File: src/rtl/id_ex_pipe_reg.sv
// ID/EX pipeline register: carries a WIDTH-bit field through DEPTH stages with valid, stall, flush and reset.
// Latency DEPTH edges in-to-out; stall holds every stage; flush/rst turn every stage into a bubble.
module id_ex_pipe_reg #(
    parameter int                 WIDTH       = 5,
    parameter int                 DEPTH       = 1,
    parameter logic [WIDTH-1:0]   BUBBLE_VAL  = '0,
    parameter bit                 IGNORE_ZERO = 1'b1
) (
    input  logic             clk,
    input  logic             rst,
    input  logic             stall,
    input  logic             flush,
    input  logic             in_valid,
    input  logic [WIDTH-1:0] in,
    input  logic [WIDTH-1:0] probe,
    output logic             out_valid,
    output logic [WIDTH-1:0] out,
    output logic [DEPTH-1:0] hit
);

    generate
        if (DEPTH < 1 || DEPTH > 8) begin : g_bad_depth
            $error("id_ex_pipe_reg: DEPTH must be in 1..8");
        end
    endgenerate

    logic [WIDTH-1:0] data_q [DEPTH];
    logic [WIDTH-1:0] data_d [DEPTH];
    logic [DEPTH-1:0] vld_q;
    logic [DEPTH-1:0] vld_d;

    // Flush wins over stall; incoming data is loaded even when not valid.
    always_comb begin
        data_d = data_q;
        vld_d  = vld_q;
        if (flush) begin
            for (int k = 0; k < DEPTH; k++) begin
                data_d[k] = BUBBLE_VAL;
            end
            vld_d = '0;
        end else if (!stall) begin
            data_d[0] = in;
            vld_d[0]  = in_valid;
            for (int k = 1; k < DEPTH; k++) begin
                data_d[k] = data_q[k-1];
                vld_d[k]  = vld_q[k-1];
            end
        end
    end

    always_ff @(posedge clk) begin
        if (rst) begin
            for (int k = 0; k < DEPTH; k++) begin
                data_q[k] <= BUBBLE_VAL;
            end
            vld_q <= '0;
        end else begin
            data_q <= data_d;
            vld_q  <= vld_d;
        end
    end

    assign out       = data_q[DEPTH-1];
    assign out_valid = vld_q[DEPTH-1];

    // Only combinational path in the block: probe -> hit.
    always_comb begin
        hit = '0;
        for (int k = 0; k < DEPTH; k++) begin
            hit[k] = vld_q[k] && (data_q[k] == probe)
                     && !(IGNORE_ZERO && (data_q[k] == '0));
        end
    end

endmodule

File: config.mk
export PLATFORM = ihp-sg13g2
export DESIGN_NAME = id_ex_pipe_reg
export DESIGN_NICKNAME = d
export VERILOG_FILES = /design/src/rtl/id_ex_pipe_reg.sv
export SDC_FILE = /design/constraint.sdc
export NUM_CORES = 1
export LEC_CHECK = 0
export BUFFER_PORTS_ARGS = -buffer_cell sg13g2_buf_1
export CAP_MARGIN = 20
export CORE_AREA = 35 35 98 101
export DETAILED_ROUTE_END_ITERATION = 10
export DIE_AREA = 0 0 133 136
export PLACE_DENSITY_LB_ADDON = 0.05
export SLEW_MARGIN = 30
export SYNTH_ARGS = -nofsm -noshare
export SYNTH_HDL_FRONTEND = slang
export SYNTH_SLANG_ARGS = --single-unit
export TNS_END_PERCENT = 5
File: constraint.sdc
create_clock -name clk -period 0.8 [get_ports clk]
set_input_delay 0.16 -clock clk [delete_from_list [all_inputs] [get_ports clk]]
set_output_delay 0.16 -clock clk [all_outputs]
set_load 0.005 [all_outputs]
* Yosys cells after proc, flatten, opt, wreduce, memory -nomap -nowiden
Cells that the tools add are included.
** Word-level totals
- Input bits :: 15
- Memories kept :: 0
- Memory bits (writable) :: 0
- Register bits after elaboration :: 6
- Logic and storage cells :: 8
- Bits in latches :: 0
- Memory bits (read-only) :: 0
- Output and inout port bits :: 7
** Operators by class
- $mul :: 0
- Bitwise gates (word level) :: 0
- Divide/modulo/power cells :: 0
- Reduce and logical (&&, ||, !) cells :: 5
- Eq/ne operators :: 1
- $lt $le $gt $ge :: 0
- Muxes and demuxes :: 0
- Shifts and indexed selects :: 0
- $add $sub $neg :: 0
** Operators with widths (number)
- == test 5 bit :: 1
- zero test 5 bit :: 1
- logical AND 1 bit :: 2
- OR reduction 2 bit :: 1
- zero test 1 bit :: 1

* Logic depth before layout (Yosys ltp)
Gate-level depths: netlist of run 1.
- Depth after elaboration :: 3
- Gate-level depth with buffers :: 3
- Mapped depth without buffers :: 3

* Worst setup path before layout of run 1
OpenSTA, ideal clock, no wires.
- Kind :: reg-to-output
- Start :: reg data_q, in the netlist out[4]
- End :: out hit
- Buffers on the path :: 0
- Required time :: 640 ps
- Cell stages (with the launch flop) :: 4
- Path slack :: 82 ps
- Data arrival time :: 558 ps
- Cells stage by stage :: dfrbpq_1 > xor2_1 > nor3_2 > and4_1
** On the way
- Word-level cells in the longest chain between the ends :: 3
- Elaborated cells on any way between the ends :: 5
- Those cells by class :: eq/ne (1); reduce/logical (4)
** Ends and longest elaborated chain
- start: declaration :: RTL line 27 : logic [WIDTH-1:0] data_q [DEPTH];
- start signal: assignment :: RTL line 58 : data_q <= data_d;
- == test 5 bit / zero test 5 bit (equally long branches) :: RTL line 70, 71
- logical AND 1 bit / zero test 1 bit (equally long branches) :: RTL line 70, 71
- logical AND 1 bit (*) :: RTL line 71 : && !(IGNORE_ZERO && (data_q[k] == '0));
- end: declaration :: RTL line 18 : output logic [DEPTH-1:0] hit
Mark *: on every way between the ends. The rest lies on a longest branch, timed or not.

* Worst setup path in the final report of run 1
- Start :: reg data_q, in the netlist out[1]
- End :: out hit
Same word-level chain as after synthesis.

==> metrics.txt, run 1 <==
Reg clk slew, reported paths=about 0.040 ns; gpl congestion=between 0.5 and 0.6; Initial Utilization=15.9%; Antenna Nets Post-Route=0; Hold Violations, Final=0; clk_skew=0 ns; CP Launch Type=flop; CTS tree=built; routed len/inst=25.1 µm; maximum VDD drop=1.94 mV; Clock Path Buffers=2; die area=roughly 18,000 µm²; Die H=136 µm; worst-skew pair later-pin latency=0.14 ns; Clock Tree Root=buf_2; crit-path max FO=2; Die Wd=133 µm; vias in the first global route=390; count of non-filler cells in the finished layout=78; pre-CTS WS=-0.0352 ns; Synth Cell Area=approximately 600 µm²; dpl cells=71; status=finished with violations; I/O Buffers=21; Post-Synthesis Cells=38; Max Freq=1.06 GHz; LEAKAGE=178 nW; final setup fails=1; Initial DRT Pass Iterations=2; Total GRT Usage=1.56%; worst setup margin=-0.145 ns; max-fanout violation count=0; failing checks=negative setup slack; global-route wire length before repair=between 2000 and 3000 µm; filler instances=292; largest net degree at the start of global routing=8; antenna violations before repair=0; Worst setup EP type=primary output; power density cells=~680 nW/µm²; vias per inst=4.38; Tap Cells=0; Detailed Route WL=a little under 2000 µm; count of cell types in the netlist=14; Clock Sinks=6; fin crit share=118%; worst rel slew slack=94.6%; core area=3800 µm²; Slew Viols, Final=0; diode count=0; DRT iter0 DRCs=15; Synth Warn #=1; shortest period the worst path allows=0.945 ns; Area Growth Syn to Fin=55.3%; routed vias=342; Synth area leaders=dfrbpq_1 (49%), a21oi_1 (9.0%), nand2b_1 (9.0%), nand2_1 (8.4%), xor2_1 (7.2%); hold buffer count at cts=0; Seq/Total Area, Yosys=48.6%; Yosys top cell by area=dfrbpq_1; DRC=0; Boundary Pins=22; Avg Synthesized Cell Area=15.9 µm²; worst hold slack=0.188 ns; RSZ-0062 raised after global routing=yes; CTS buffer count=3; Critical Path AT=0.79 ns; Final Util=24.7%; DP Wirelength=1690 µm; WS Path Type=flop to primary output; Worst-Margin Slew=0.134 ns; nets=95; Hold Crit Class=primary input to flop; GRT overflow=0; Required @ worst endpoint=0.64 ns; share of layout cells above drive strength 1=16.7%; Site Rows=16; Yosys top cell area share=48.6%; Yosys reg bits=6; max-cap viol count=0; H-tree Lvls=1
through the flow:
stage	setup TNS (ns)	total power, mW	area [µm²]
after floorplan	0	0.459	640
after global placement	-0.0476	0.495	844
after detailed placement	-0.0352	0.493	844
after CTS	-0.152	0.647	904
after global routing	-0.193	0.670	938
final	-0.145	0.642	938
metal layers:
layer,GRT usage (%),routed length [µm],up-vias,share of wire [%]
Metal1,-,-,203,-
Metal2,3.37,833,137,43
Metal3,2.91,1120,2,57
Metal4,0,5,0,0.26
Metal5,0,0,-,0
synthesized netlist by cell type:
cell,n
nand2_1,7
a21oi_1,6
dfrbpq_1,6
nand2b_1,6
xor2_1,3
or2_1,2
and4_1,1
buf_1,1
buf_2,1
nor3_2,1
nor4_1,1
o21ai_1,1
tiehi,1
xnor2_1,1
worst paths after layout:
check | from | end | slack [ns] | depth (start not counted)
worst max-delay path | out[1] | hit | -0.15 | 4
worst min-delay path | in_valid | out_valid | 0.19 | 3
worst max register to register | out[1] | out[1] | 0.16 | 5
worst min register to register | out_valid | out_valid | 0.33 | 2
worst max-delay path: stages (launching register included):
cell and delay (ns):
dfrbpq_2 0.20, xor2_1 0.11, nor3_2 0.10, and4_1 0.16, buf_2 0.08
what timing repair did:
item | 4_1_cts | 5_1_grt
gates resized for setup | 5 | 2
pin swaps | 3 | 4
cloned | 0 | 0
setup buffers | 2 | 2
endpoints found under the setup margin | 1 | 1
sequential cells by signal (all words and copies together), names as in the netlist:
signal / cells
out: 5
out_valid: 1
power breakdown:
part / internal, mW / total [mW] / switching, mW
logic: 0.0400 / 0.0734 / 0.0333
clock network: 0.0737 / 0.145 / 0.0710
registers: 0.419 / 0.423 / 0.00476
area by class of cell:
type	count	area, µm²	share of cell area, %
Clock buffer	3	27.2	2.90
Multi-Input combinational cell	29	298	31.7
Sequential cell	6	303	32.3
Tie cell	6	43.5	4.64
Timing Repair Buffer	34	267	28.4
cells in the final DEF (no fill, tap or decap):
| cell type | count |
|---|---|
| nand2_1 | 7 |
| a21oi_1 | 6 |
| nor3_2 | 1 |
| xor2_1 | 3 |
| dfrbpq_1 | 1 |
| nand2b_1 | 6 |
| nor4_2 | 1 |
| or2_1 | 2 |
| buf_1 | 31 |
| xnor2_1 | 1 |
| dfrbpq_2 | 5 |
| o21ai_1 | 1 |
| buf_2 | 5 |
| and4_1 | 1 |
| buf_8 | 1 |
| tiehi | 6 |
cell families (layout without fill, tap and decap cells):
kind of cell / after synthesis / count (layout) / share of synthesized area (%)
buffers and inverters: 2 / 37 / 2.70
and+or+nand+nor: 18 / 18 / 27.3
AOI/OAI and AO/OA: 7 / 7 / 10.5
DFF: 6 / 6 / 48.6
xor gates and xnor gates: 4 / 4 / 9.61
other: 1 / 6 / 1.20
Note: power is estimated with default switching activity, not from simulation.
==> inputs of run 2 (changes only) <==
--- a/config.mk
+++ b/config.mk
@@ -7,9 +7,11 @@
 export LEC_CHECK = 0
 export BUFFER_PORTS_ARGS = -buffer_cell sg13g2_buf_1
 export CAP_MARGIN = 20
-export CORE_AREA = 35 35 98 101
+export CELL_PAD_IN_SITES_DETAIL_PLACEMENT = 1
+export CELL_PAD_IN_SITES_GLOBAL_PLACEMENT = 2
+export CORE_AREA = 18 18 81 84
 export DETAILED_ROUTE_END_ITERATION = 10
-export DIE_AREA = 0 0 133 136
+export DIE_AREA = 0 0 99 102
 export PLACE_DENSITY_LB_ADDON = 0.05
 export SLEW_MARGIN = 30
 export SYNTH_ARGS = -nofsm -noshare
==> run 2 against run 1 <==
- the flow still finishes with violations (negative setup slack)
- flip-flop and latch count unchanged
- register-to-register slack improved by 0.04 ns
- clock power is 3% lower
- cell count down 2.6%
- power shrank 1.1%
- critical path depth stayed put
- worst setup slack gained 0.026 ns
- non-clock buffer count decreased by 2
- global-route usage up 0.97 points
- highest routed layer is now Metal3
- largest power group unchanged
- first-iteration DRC count down 47%
- sequential power is essentially flat
==> metrics.txt, run 2 (synthesis gave the netlist of run 1 again) <==
nets=93 (was 95); Routed Metal3 length=851 µm (was 1120 µm); hold endpoint=out_valid (unchanged); Site Rows=17 (was 16); max reg flops=5 (unchanged); LEAKAGE=188 nW (was 178 nW); Reg2Reg Setup Slack=0.20 ns (was 0.16 ns); I/O Buffers=21 (unchanged); Max Freq=1.09 GHz (was 1.06 GHz); Metal4 WL=0 µm (was 5 µm); reg2reg path depth=4 (was 5); Buf+Inv Stages, Crit Path=1 (unchanged); vias per inst=4.49 (was 4.38); Clock Tree Root=buf_2 (unchanged); Initial Utilization=15.1% (was 15.9%); Worst-Margin Slew=0.132 ns (was 0.134 ns); most common cell after layout, fill and taps aside=buf_1 (unchanged); Antenna Nets Post-Route=0 (unchanged); max-cap viol count=0 (unchanged); Slew Viols, Final=0 (unchanged); DRC=0 (unchanged); grt peak-use layer=Metal2 (unchanged); HP Start=in_valid (unchanged); crit-path max FO=3 (was 2); H-tree Lvls=1 (unchanged); Hold Crit Class=primary input to flop (unchanged); total negative slack=-0.119 ns (was -0.145 ns); antenna violations before repair=0 (unchanged); die area=10,100 µm² (was 18,100 µm²); Crit. Startpoint=out[1] (unchanged); clock group share of total power=22.2% (was 22.6%); power density cells=700 nW/µm² (was 684 nW/µm²); grt Metal2 use=5.88% (was 3.37%); Clock Path Buffers=2 (unchanged); Comb power frac=11.1% (was 11.4%); routed len/inst=21.6 µm (was 25.1 µm); worst setup margin=-0.119 ns (was -0.145 ns); status=finished with violations (unchanged); slowest stage delay, CP=0.20 ns (about the same); routed vias=341 (was 342); Critical Path, Cell by Cell=xor2_1 > nor3_2 > and4_1 > buf_2 (unchanged); Critical Path AT=0.76 ns (was 0.79 ns); Initial DRT Pass Iterations=2 (unchanged); Clock Sinks=6 (unchanged); hold buffer count at cts=0 (unchanged); GR Layer Usage Metal3=4.38% (was 2.91%); stages on the worst setup path=4 (unchanged); CP Launch Type=flop (unchanged); CP max-delay cell=dfrbpq_2 (unchanged); Die Wd=99 µm (was 133 µm); sequential power share=66.7% (was 66.0%); Reg clk slew, reported paths=0.04 ns (about the same); Hold Violations, Final=0 (unchanged); largest net degree at the start of global routing=7 (was 8); pre-CTS WS=-0.0236 ns (was -0.0352 ns); GRT overflow=0 (unchanged); shortest period the worst path allows=0.919 ns (was 0.945 ns); failing checks=negative setup slack (unchanged); placed instance area=844 µm² (unchanged); vias in the first global route=416 (was 390); RSZ-0062 raised after global routing=yes (unchanged); dpl cells=71 (unchanged); worst hold slack=0.191 ns (was 0.188 ns); Pint=0.530 mW (was 0.532 mW); R2R Path Start=out[4] (was out[1]); Die H=102 µm (was 136 µm); maximum VDD drop=3.39 mV (was 1.94 mV); core area=4010 µm² (was 3800 µm²); global-route wire length before repair=2630 µm (was 2770 µm); worst-skew pair later-pin latency=0.14 ns (about the same); count of non-filler cells in the finished layout=76 (was 78); switch share=16.5% (was 17.0%); fin crit share=115% (was 118%); CTS buffer count=3 (unchanged); gpl congestion=0.474 (was 0.505); DRT Metal2 WL=793 µm (was 833 µm); Total GRT Usage=2.53% (was 1.56%); Tap Cells=0 (unchanged); DRT iter0 DRCs=8 (was 15); max-fanout violation count=0 (unchanged); share of layout cells above drive strength 1=15.8% (was 16.7%); Design Area, Final=907 µm² (was 938 µm²); Required @ worst endpoint=0.64 ns (about the same); final setup fails=1 (unchanged); Area Growth Syn to Fin=50.2% (was 55.3%); Top delay family on crit path=simple AND/OR/NAND/NOR gates (unchanged); clk_skew=0 ns (unchanged); DP Wirelength=1420 µm (was 1690 µm); Detailed Route WL=1650 µm (was 1960 µm); Worst setup EP type=primary output (unchanged); diode count=0 (unchanged); Worst Hold Path Cells=3 (unchanged); sw power=0.105 mW (was 0.109 mW); worst rel slew slack=94.7% (was 94.6%); reg-to-reg endpoint=out[4] (was out[1]); Metal4 global-route usage=0% (unchanged); Boundary Pins=22 (unchanged); CTS tree=built (unchanged); WS Path Type=flop to primary output (unchanged); most frequent cells in the layout=buf_1 (30), nand2_1 (7), nand2b_1 (6), a21oi_1 (6), tiehi (6) (was buf_1 (31), nand2_1 (7), nand2b_1 (6), a21oi_1 (6), tiehi (6))
run 2: cell type report:
| cell class | count | area (µm²) |
|---|---|---|
| clock buffers | 3 | 27.2 |
| fillers | 324 | 3100 |
| multi-input cells | 29 | 298 |
| flip-flops and latches | 6 | 303 |
| tie cells | 6 | 43.5 |
| repair buffers | 32 | 236 |
run 2: power groups by stage:
stage | clock network (mW) | registers (mW) | logic (mW)
6_report | 0.141 | 0.423 | 0.0702
5_1_grt | 0.163 | 0.424 | 0.0825
4_1_cts | 0.147 | 0.423 | 0.0719
3_5_place_dp | 0 | 0.425 | 0.0687
3_3_place_gp | 0 | 0.425 | 0.0684
2_1_floorplan | 0 | 0.425 | 0.0338
run 2: timing repair:
item / 4_1_cts / 5_1_grt
setup buffers: 2 / 0
resized for setup: 7 / 0
pin swaps: 6 / 1
setup endpoints to repair: 1 / 1
hold endpoints to repair: 0 / 0
run 2: how the worst max path moves through the flow:
stage,end,slack [ns]
after floorplan,hit,0.08
after global routing,hit,-0.20
final,hit,-0.12
after CTS,hit,-0.12
after global placement,hit,-0.05
after detailed placement,hit,-0.02
run 2: metrics by stage:
step / util, % / power (mW)
global placement: 21.0 / 0.494
CTS: 22.6 / 0.643
finish: 22.6 / 0.635
global route: 22.6 / 0.669
floorplan: - / 0.459
detailed placement: 21.0 / 0.494
run 2: worst min-delay path, cell delays in order:
cell and delay (ns):
buf_1 0.05, nand2b_1 0.04, a21oi_1 0.05
run 2: metal layers:
| layer | up-vias | part of all wire [%] |
|---|---|---|
| Metal1 | 199 | - |
| Metal2 | 142 | 48 |
| Metal3 | 0 | 52 |
| Metal4 | 0 | 0 |
| Metal5 | - | 0 |
==> inputs of run 3 (changes only) <==
--- a/config.mk
+++ b/config.mk
@@ -13,6 +13,7 @@
 export DETAILED_ROUTE_END_ITERATION = 10
 export DIE_AREA = 0 0 99 102
 export PLACE_DENSITY_LB_ADDON = 0.05
+export REMOVE_ABC_BUFFERS = 1
 export SLEW_MARGIN = 30
 export SYNTH_ARGS = -nofsm -noshare
 export SYNTH_HDL_FRONTEND = slang
==> run 3 against run 2 <==
- the run still ends with negative setup slack unresolved
- global-route usage did not move
- worst setup slack worse by 0.0066 ns
- sequential share of layout area is 0.75 points higher
- wire length is 0.55% lower
- critical path depth stayed put
- via count shrank 4.7%
- first-iteration DRC count grew 75%
- sequential power hardly changed
- clock-buffer cell count stayed put
==> metrics.txt, run 3 (synthesis gave the netlist of run 1 again) <==
status=finished with violations (unchanged); failing checks=negative setup slack (unchanged); Tap Cells=0 (unchanged); Initial Utilization=15.1% (unchanged); sequential power share=66.7% (about the same); I/O Buffers=21 (unchanged); DRC=0 (unchanged); shortest period the worst path allows=0.926 ns (was 0.919 ns); Routed Metal3 length=705 µm (was 851 µm); H-tree Lvls=1 (unchanged); fin crit share=116% (was 115%); Antenna Nets Post-Route=0 (unchanged); Clock Path Buffers=2 (unchanged); LEAKAGE=188 nW (about the same); GRT overflow=0 (unchanged); gpl congestion=0.490 (was 0.474); CTS tree=built (unchanged); Die Wd=99 µm (unchanged); worst hold slack=0.188 ns (was 0.191 ns); Metal4 WL=0 µm (unchanged); CP Launch Type=flop (unchanged); global-route wire length before repair=2590 µm (was 2630 µm); diode count=0 (unchanged); worst-skew pair later-pin latency=0.14 ns (about the same); Hold Crit Class=primary input to flop (unchanged); vias in the first global route=390 (was 416); final setup fails=1 (unchanged); setup bufs post-CTS=0 (was 2); Die H=102 µm (unchanged); max reg flops=5 (unchanged); Max Freq=1.08 GHz (was 1.09 GHz); Slew Viols, Final=0 (unchanged); Site Rows=17 (unchanged); worst rel slew slack=95.0% (was 94.7%); vias per inst=4.45 (was 4.49); die area=10,100 µm² (unchanged); clock group share of total power=22.7% (was 22.2%); antenna violations before repair=0 (unchanged); max-cap viol count=0 (unchanged); core area=4010 µm² (unchanged); Comb power frac=10.7% (was 11.1%); DRT iter0 DRCs=14 (was 8); Area Growth Syn to Fin=46.8% (was 50.2%); DRT Metal2 WL=930 µm (was 793 µm); Initial DRT Pass Iterations=3 (was 2); Clock Sinks=6 (unchanged); total power=0.635 mW (about the same); worst setup margin=-0.126 ns (was -0.119 ns); most frequent cells in the layout=buf_1 (26), nand2_1 (7) (was buf_1 (30), nand2_1 (7), nand2b_1 (6), a21oi_1 (6), tiehi (6)); Pint=0.528 mW (was 0.530 mW); routed len/inst=22.4 µm (was 21.6 µm); power density cells=716 nW/µm² (was 700 nW/µm²); RSZ-0062 raised after global routing=yes (unchanged); hold buffer count at cts=0 (unchanged); maximum VDD drop=3.47 mV (was 3.39 mV); switch share=16.8% (was 16.5%); share of layout cells above drive strength 1=17.8% (was 15.8%); crit-path max FO=3 (unchanged); Final Util=22.1% (was 22.6%); nets=90 (was 93); Critical Path AT=0.77 ns (was 0.76 ns); sw power=0.107 mW (was 0.105 mW); filler instances=329 (was 324); routed vias=325 (was 341); Worst setup EP type=primary output (unchanged); Reg clk slew, reported paths=0.04 ns (about the same); CTS buffer count=3 (unchanged); R2R Path Start=out[2] (was out[4]); clk_skew=0 ns (unchanged); WS Path Type=flop to primary output (unchanged); most common cell after layout, fill and taps aside=buf_1 (unchanged); Detailed Route WL=1640 µm (was 1650 µm); Total GRT Usage=2.53% (unchanged); Clock Tree Root=buf_2 (unchanged); DP Wirelength=1410 µm (was 1420 µm); HP Start=in_valid (unchanged); Crit. Startpoint=out[1] (unchanged); max-fanout violation count=0 (unchanged); Boundary Pins=22 (unchanged); Hold Violations, Final=0 (unchanged); largest net degree at the start of global routing=8 (was 7); Required @ worst endpoint=0.64 ns (about the same); Worst-Margin Slew=0.126 ns (was 0.132 ns); pre-CTS WS=-0.0465 ns (was -0.0236 ns)
-- run 3: cell types whose count changed in the layout (fill, tap and decap cells not counted), sizes merged --
cell	previous run	this run
buf	35	32
-- run 3: layout make-up --
cell class	count	area, µm²	share of cell area, %
multi-input cells	29	298	33.5
tie cells	6	43.5	4.91
flip-flops and latches	6	303	34.2
clock buffers	3	27.2	3.07
repair buffers	29	216	24.3
-- run 3: worst max-delay path, stage by stage, from the launching register on --
cell	delay (ns)
dfrbpq_2	0.20
xor2_1	0.11
nor3_2	0.09
and4_1	0.14
buf_2	0.08
-- run 3: per-layer routing --
metal | part of all wire [%] | vias up | global-route usage, %
Metal2 | 57 | 130 | 6.35
Metal5 | 0 | - | 0
Metal1 | - | 195 | -
Metal3 | 43 | 0 | 4.01
Metal4 | 0 | 0 | 0
-- run 3: path summary, 6_finish.rpt --
path,endpoint,slack [ns],cells after the start
max,hit,-0.13,4
min,out_valid,0.19,3
min reg2reg,out_valid,0.32,2
max reg2reg,out[2],0.26,3
-- run 3: through the flow --
step           instance area (µm²)  setup TNS, ns  cells
2_1_floorplan                  624              0     41
3_3_place_gp                   838        -0.0437     70
3_5_place_dp                   838        -0.0465     70
4_1_cts                        885         -0.155     73
5_1_grt                        887         -0.211     73
6_report                       887         -0.126     73
-- run 3: power groups by stage --
| stage | Sequential (mW) | Clock (mW) | Combinational [mW] |
|---|---|---|---|
| floorplan | 0.425 | 0 | 0.0293 |
| global placement | 0.425 | 0 | 0.0694 |
| detailed placement | 0.425 | 0 | 0.0691 |
| CTS | 0.423 | 0.156 | 0.0706 |
| global route | 0.423 | 0.171 | 0.0791 |
| finish | 0.423 | 0.144 | 0.0679 |
-- run 3: what timing repair did --
| item | 4_1_cts | 5_1_grt |
|---|---|---|
| gates resized for setup | 6 | 1 |
| endpoints found under the setup margin | 1 | 1 |
| pin swaps | 2 | 2 |
